`config.mk`:
```
export PLATFORM = asap7
export DESIGN_NAME = pipelined_divider
export DESIGN_NICKNAME = d
export VERILOG_FILES = /design/src/rtl/pipelined_divider.sv
export SDC_FILE = /design/constraint.sdc
export NUM_CORES = 2
export LEC_CHECK = 0
export BUFFER_PORTS_ARGS = -buffer_cell BUFx3_ASAP7_75t_R
export CORE_ASPECT_RATIO = 0.6
export CORE_UTILIZATION = 63
export CORNER = TC
export DETAILED_ROUTE_END_ITERATION = 8
export HOLD_SLACK_MARGIN = 2.0
export PLACE_DENSITY = 0.79
export SLEW_MARGIN = 30
export SYNTH_ARGS = -nofsm -noshare
export SYNTH_HDL_FRONTEND = slang
export SYNTH_SLANG_ARGS = --single-unit
```
`constraint.sdc`:
```
# times in ps, capacitances in fF
create_clock -name clk_in -period 940 [get_ports clk_in]
set_clock_uncertainty 15 [all_clocks]
set_input_delay 188 -clock clk_in [delete_from_list [all_inputs] [get_ports clk_in]]
set_output_delay 188 -clock clk_in [all_outputs]
set_load 0.5 [all_outputs]
```
`src/rtl/pipelined_divider.sv`:
```
// Pipelined restoring divider with tag passthrough; optional signed mode via PIPELINED_DIVIDER_SIGNED_EN.
// Latency WIDTH/STEPS_PER_STAGE + 2 cycles, one result per cycle.
// Backpressure: a held output (data_valid_out & ~ready_in) freezes every stage and drops ready_out.
`timescale 1ns/1ps
module pipelined_divider #(
    parameter int WIDTH           = 32,
    parameter int STEPS_PER_STAGE = 2,
    parameter int TAG_WIDTH       = 8
) (
    input  logic                 clk_in,
    input  logic                 rst_in,
    input  logic [WIDTH-1:0]     dividend_in,
    input  logic [WIDTH-1:0]     divisor_in,
    input  logic                 signed_in,
    input  logic [TAG_WIDTH-1:0] tag_in,
    input  logic                 data_valid_in,
    output logic                 ready_out,
    output logic [WIDTH-1:0]     quotient_out,
    output logic [WIDTH-1:0]     remainder_out,
    output logic [TAG_WIDTH-1:0] tag_out,
    output logic                 error_out,
    output logic                 data_valid_out,
    input  logic                 ready_in,
    output logic                 busy_out
);
    localparam int N = WIDTH / STEPS_PER_STAGE;

    // quo starts as the (absolute) dividend; dividend bits shift out the top while quotient bits shift in below
    typedef struct packed {
        logic [TAG_WIDTH-1:0] tag;
        logic                 dz;
`ifdef PIPELINED_DIVIDER_SIGNED_EN
        logic                 neg_q;
        logic                 neg_r;
        logic                 ovf;
`endif
        logic [WIDTH-1:0]     rem;
        logic [WIDTH-1:0]     quo;
        logic [WIDTH-1:0]     dvs;
    } stage_t;

    logic [N:0]   stage_vld;
    stage_t       stage_dat [0:N];
    stage_t       stage_nxt [1:N];
    stage_t       stage_in;
    logic         stall;
    logic         accept;
    logic [WIDTH-1:0] q_fix;
    logic [WIDTH-1:0] r_fix;
    logic [WIDTH-1:0] unused_dvs;

    assign stall      = data_valid_out & ~ready_in;
    assign ready_out  = ~stall;
    assign accept     = data_valid_in & ready_out;
    assign busy_out   = (|stage_vld) | data_valid_out;
    assign unused_dvs = stage_dat[N].dvs;

    function automatic stage_t iterate(input stage_t s);
        stage_t           o;
        logic [WIDTH:0]   t;
        o = s;
        for (int i = 0; i < STEPS_PER_STAGE; i++) begin
            t     = {o.rem, o.quo[WIDTH-1]};
            o.quo = {o.quo[WIDTH-2:0], 1'b0};
            if (t >= {1'b0, o.dvs}) begin
                t        = t - {1'b0, o.dvs};
                o.quo[0] = 1'b1;
            end
            o.rem = t[WIDTH-1:0];
        end
        return o;
    endfunction

`ifdef PIPELINED_DIVIDER_SIGNED_EN
    localparam logic [WIDTH-1:0] MOST_NEG = {1'b1, {(WIDTH-1){1'b0}}};
    logic sgn_dvd;
    logic sgn_dvs;
    assign sgn_dvd = signed_in & dividend_in[WIDTH-1];
    assign sgn_dvs = signed_in & divisor_in[WIDTH-1];
`else
    logic unused_signed;
    assign unused_signed = signed_in;
`endif

    // A zero divisor skips sign handling so the raw dividend falls out as the remainder
    always_comb begin
        stage_in     = '0;
        stage_in.tag = tag_in;
        stage_in.dz  = (divisor_in == '0);
        stage_in.quo = dividend_in;
        stage_in.dvs = divisor_in;
`ifdef PIPELINED_DIVIDER_SIGNED_EN
        if (!stage_in.dz) begin
            if (sgn_dvd) stage_in.quo = -dividend_in;
            if (sgn_dvs) stage_in.dvs = -divisor_in;
            stage_in.neg_q = sgn_dvd ^ sgn_dvs;
            stage_in.neg_r = sgn_dvd;
        end
        stage_in.ovf = signed_in & (dividend_in == MOST_NEG) & (divisor_in == '1);
`endif
    end

    always_comb begin
        for (int k = 1; k <= N; k++) stage_nxt[k] = iterate(stage_dat[k-1]);
    end

    always_comb begin
        q_fix = stage_dat[N].quo;
        r_fix = stage_dat[N].rem;
`ifdef PIPELINED_DIVIDER_SIGNED_EN
        if (stage_dat[N].neg_q) q_fix = -stage_dat[N].quo;
        if (stage_dat[N].neg_r) r_fix = -stage_dat[N].rem;
        if (stage_dat[N].ovf) begin
            q_fix = MOST_NEG;
            r_fix = '0;
        end
`endif
        if (stage_dat[N].dz) q_fix = '1;
    end

    always_ff @(posedge clk_in) begin
        if (rst_in) begin
            stage_vld      <= '0;
            data_valid_out <= 1'b0;
            quotient_out   <= '0;
            remainder_out  <= '0;
            tag_out        <= '0;
            error_out      <= 1'b0;
        end else if (!stall) begin
            stage_vld[0] <= accept;
            if (accept) stage_dat[0] <= stage_in;
            for (int k = 1; k <= N; k++) begin
                stage_vld[k] <= stage_vld[k-1];
                stage_dat[k] <= stage_nxt[k];
            end
            data_valid_out <= stage_vld[N];
            if (stage_vld[N]) begin
                quotient_out  <= q_fix;
                remainder_out <= r_fix;
                tag_out       <= stage_dat[N].tag;
                error_out     <= stage_dat[N].dz;
            end
        end
    end
endmodule
```
==> results.json <==
{
  "ios": 153,
  "drt_iter0_markers": 6229,
  "drcViolationCount": 0,
  "synth_top_area_frac": 0.2142,
  "syn_avg_cell_area_sq_um": 0.1225,
  "path_buf_inv": 3,
  "synth_ff_type": "DFFHQNx1",
  "stdcell_area_sq_mm": 0.002466,
  "placed_cell_area_sq_mm": 0.002399,
  "drtAntennaViolNets": 0,
  "power.density_mw_per_mm2": 10090,
  "crit_type": "reg2reg",
  "ys_seq_area_frac": 0.2142,
  "cts_max_path_buffers": 3,
  "max_cap_viol_count": 0,
  "worst_pin_slew_ps": 241.3,
  "grt_max_degree": 183,
  "die_area_sq_mm": 0.004111,
  "async_flop_share": 0,
  "setup_viol": 0,
  "max_stage_delay_ps": 87,
  "rsz0062_at_grt": "false",
  "portBuffers": 151,
  "via_per_inst": 9.949,
  "crit_slowest_cell": "DFFHQNx1",
  "num_antenna_cells": 0,
  "cts.clk_slew.worst_paths_ps": 20,
  "h-tree-depth": 3,
  "clock_latency_ps": 127,
  "cp_top_family": "compound AO/OA/AOI/OAI gates",
  "layout-drive-gt1-share": 0.3815,
  "rows": 177,
  "slew_headroom": 0.2460,
  "gp_congestion": 0.7109,
  "yosys-top-cells-count": "DFFHQNx1 (1782), XNOR2x2 (1619), AND2x2 (1465)",
  "ctsResizeCount": 0,
  "path_cells": "XNOR2x1, AND2x2, AO32x1, AO22x1, OR3x2, AO211x2, BUFx6f, BUFx3, AO21x1, AO221x1, OA221x2, AO32x1, OA221x2, OA21x2, OA211x2, OAI21x1, BUFx10, AND2x2, XNOR2x2, OA21x2",
  "first_global_vias": 159607,
  "initial_core_util": 0.6339,
  "synth_cell_types": 58,
  "synthToLayoutAreaGrowth_pct": 1.658,
  "outcome": "completed",
  "die_w_um": 82.11,
  "syn_inst": 19797,
  "final_nets": 19269,
  "cts_tree": "done",
  "ctsHoldBuffers": 0,
  "route.final.wire_length_mm": 67.83,
  "grt_pass1_wl_mm": 97.14,
  "cts_buffers": 92,
  "yosys_warnings": 2,
  "crit_arrival_ps": 1023,
  "root_buffer": "BUFx16f",
  "endpoint_kind": "register",
  "fin_crit_sh": 0.9812,
  "critPathRequiredTime_ps": 1040,
  "finalCriticalPeriod_ps": 922.3,
  "regToRegSetupSlack_ps": 18,
  "synth.net_count": 19904,
  "place_ws_ps": 61.28,
  "crit_path_start_kind": "register",
  "fmax_mhz": 1084,
  "dr.pass1.iters": 7,
  "drv_slew": 0,
  "routedWlPerCell_um": 3.415,
  "clock-sinks": 1782,
  "syn_area_sq_mm": 0.002426,
  "yosysMostFrequentCell": "DFFHQNx1",
  "grt_use_total": 0.1865,
  "hold_class": "reg2reg",
  "netlist_top_cells_area": "DFFHQNx1 (21%), XNOR2x2 (11%), OA21x2 (5.3%)",
  "fp.dieH_um": 50.07,
  "peakVddDrop_v": 0.004566,
  "p_leak_nw": 2119,
  "cts_setup_buffers": 0,
  "core_area_sq_mm": 0.003827,
  "setup_ws_ps": 17.68,
  "num_vias": 197593,
  "final-hold-violation-count": 0,
  "gr-total-overflow": 0,
  "finalSetupTns_ps": 0,
  "synth_largest_area_cell": "DFFHQNx1",
  "synth_seq_cells": 1782,
  "path_max_fanout": 57,
  "total_power_w": 0.02487,
  "hpwl_mm": 53.63
}
==> placed cells by master (no fill, tap or decap), drive strengths merged, types with 399 or more instances in the layout <==
cell type | synthesis | final
OR3 | 920 | 920
BUF | 1328 | 722
AND3 | 1388 | 1388
AO21 | 1425 | 1425
DFFHQN | 1782 | 1782
AOI21 | 1010 | 1010
NOR2 | 399 | 399
AND4 | 476 | 476
OA21 | 1267 | 1267
XNOR2 | 1645 | 1645
OA211 | 718 | 718
AND2 | 1469 | 1469
NAND2 | 1175 | 1175
INV | 1214 | 1241
==> area by class of cell <==
cell class	instances	area, sq um
multi-input combinational	15473	1751
fill	19698	1361
sequential	1782	519.6
timing repair buffer	599	65.87
inverter	1214	53.33
clock buffer	123	47.24
tap	622	18.14
clock inverter	48	10.59
==> per-stage QoR <==
step,std cells,hold WS (ps),utilization
after global placement,19661,36.59,0.6265
after global routing,19861,37.81,0.6444
after CTS,19835,23.19,0.6419
after detailed placement,19664,37.16,0.6268
final,19861,36.53,0.6444
after floorplan,19797,34.42,-
==> cell families (layout without fill, tap and decap cells) <==
logic type	after synthesis	in the layout	share of synthesized area
compound gates	6361	6361	0.3156
xor+xnor	1814	1814	0.1201
fa+ha+maj	425	425	0.02389
buf+inv	2542	1984	0.06390
flops	1782	1782	0.2142
simple gates	6873	6873	0.2623
==> flip-flops by register name (all words and copies together) (netlist names) <==
register        flops
stage_dat        1691
quotient_out       32
remainder_out      32
stage_vld          17
tag_out             8
data_valid_out      1
error_out           1
==> power breakdown <==
part           switching, W  leakage, nW  internal [W]
Combinational       0.00952         1630       0.00898
Clock              0.000893         85.0       0.00117
Sequential         0.000933          400       0.00337
==> per-layer routing <==
layer  up-vias  share of wire  wire, um  global-route usage
M3       20901           0.36     24350              0.2700
M1       69643              -         -                   -
M4        1041           0.25     17120              0.1353
M5         134         0.0092       622             0.01080
M7           -              0         0                   0
M2      105874           0.38     25490              0.5130
M6           0         0.0037       250            0.003727
==> path summary, 6_finish.rpt <==
check | cells after the start | start | endpoint
setup / recovery | 20 | stage_dat[0][1377] | stage_dat[0][1549]
hold / removal | 1 | stage_dat[0][472] | stage_dat[0][472]
setup reg to reg | 20 | stage_dat[0][1377] | stage_dat[0][1549]
hold reg to reg | 1 | stage_dat[0][472] | stage_dat[0][472]
(Power assumes the default switching activity.)
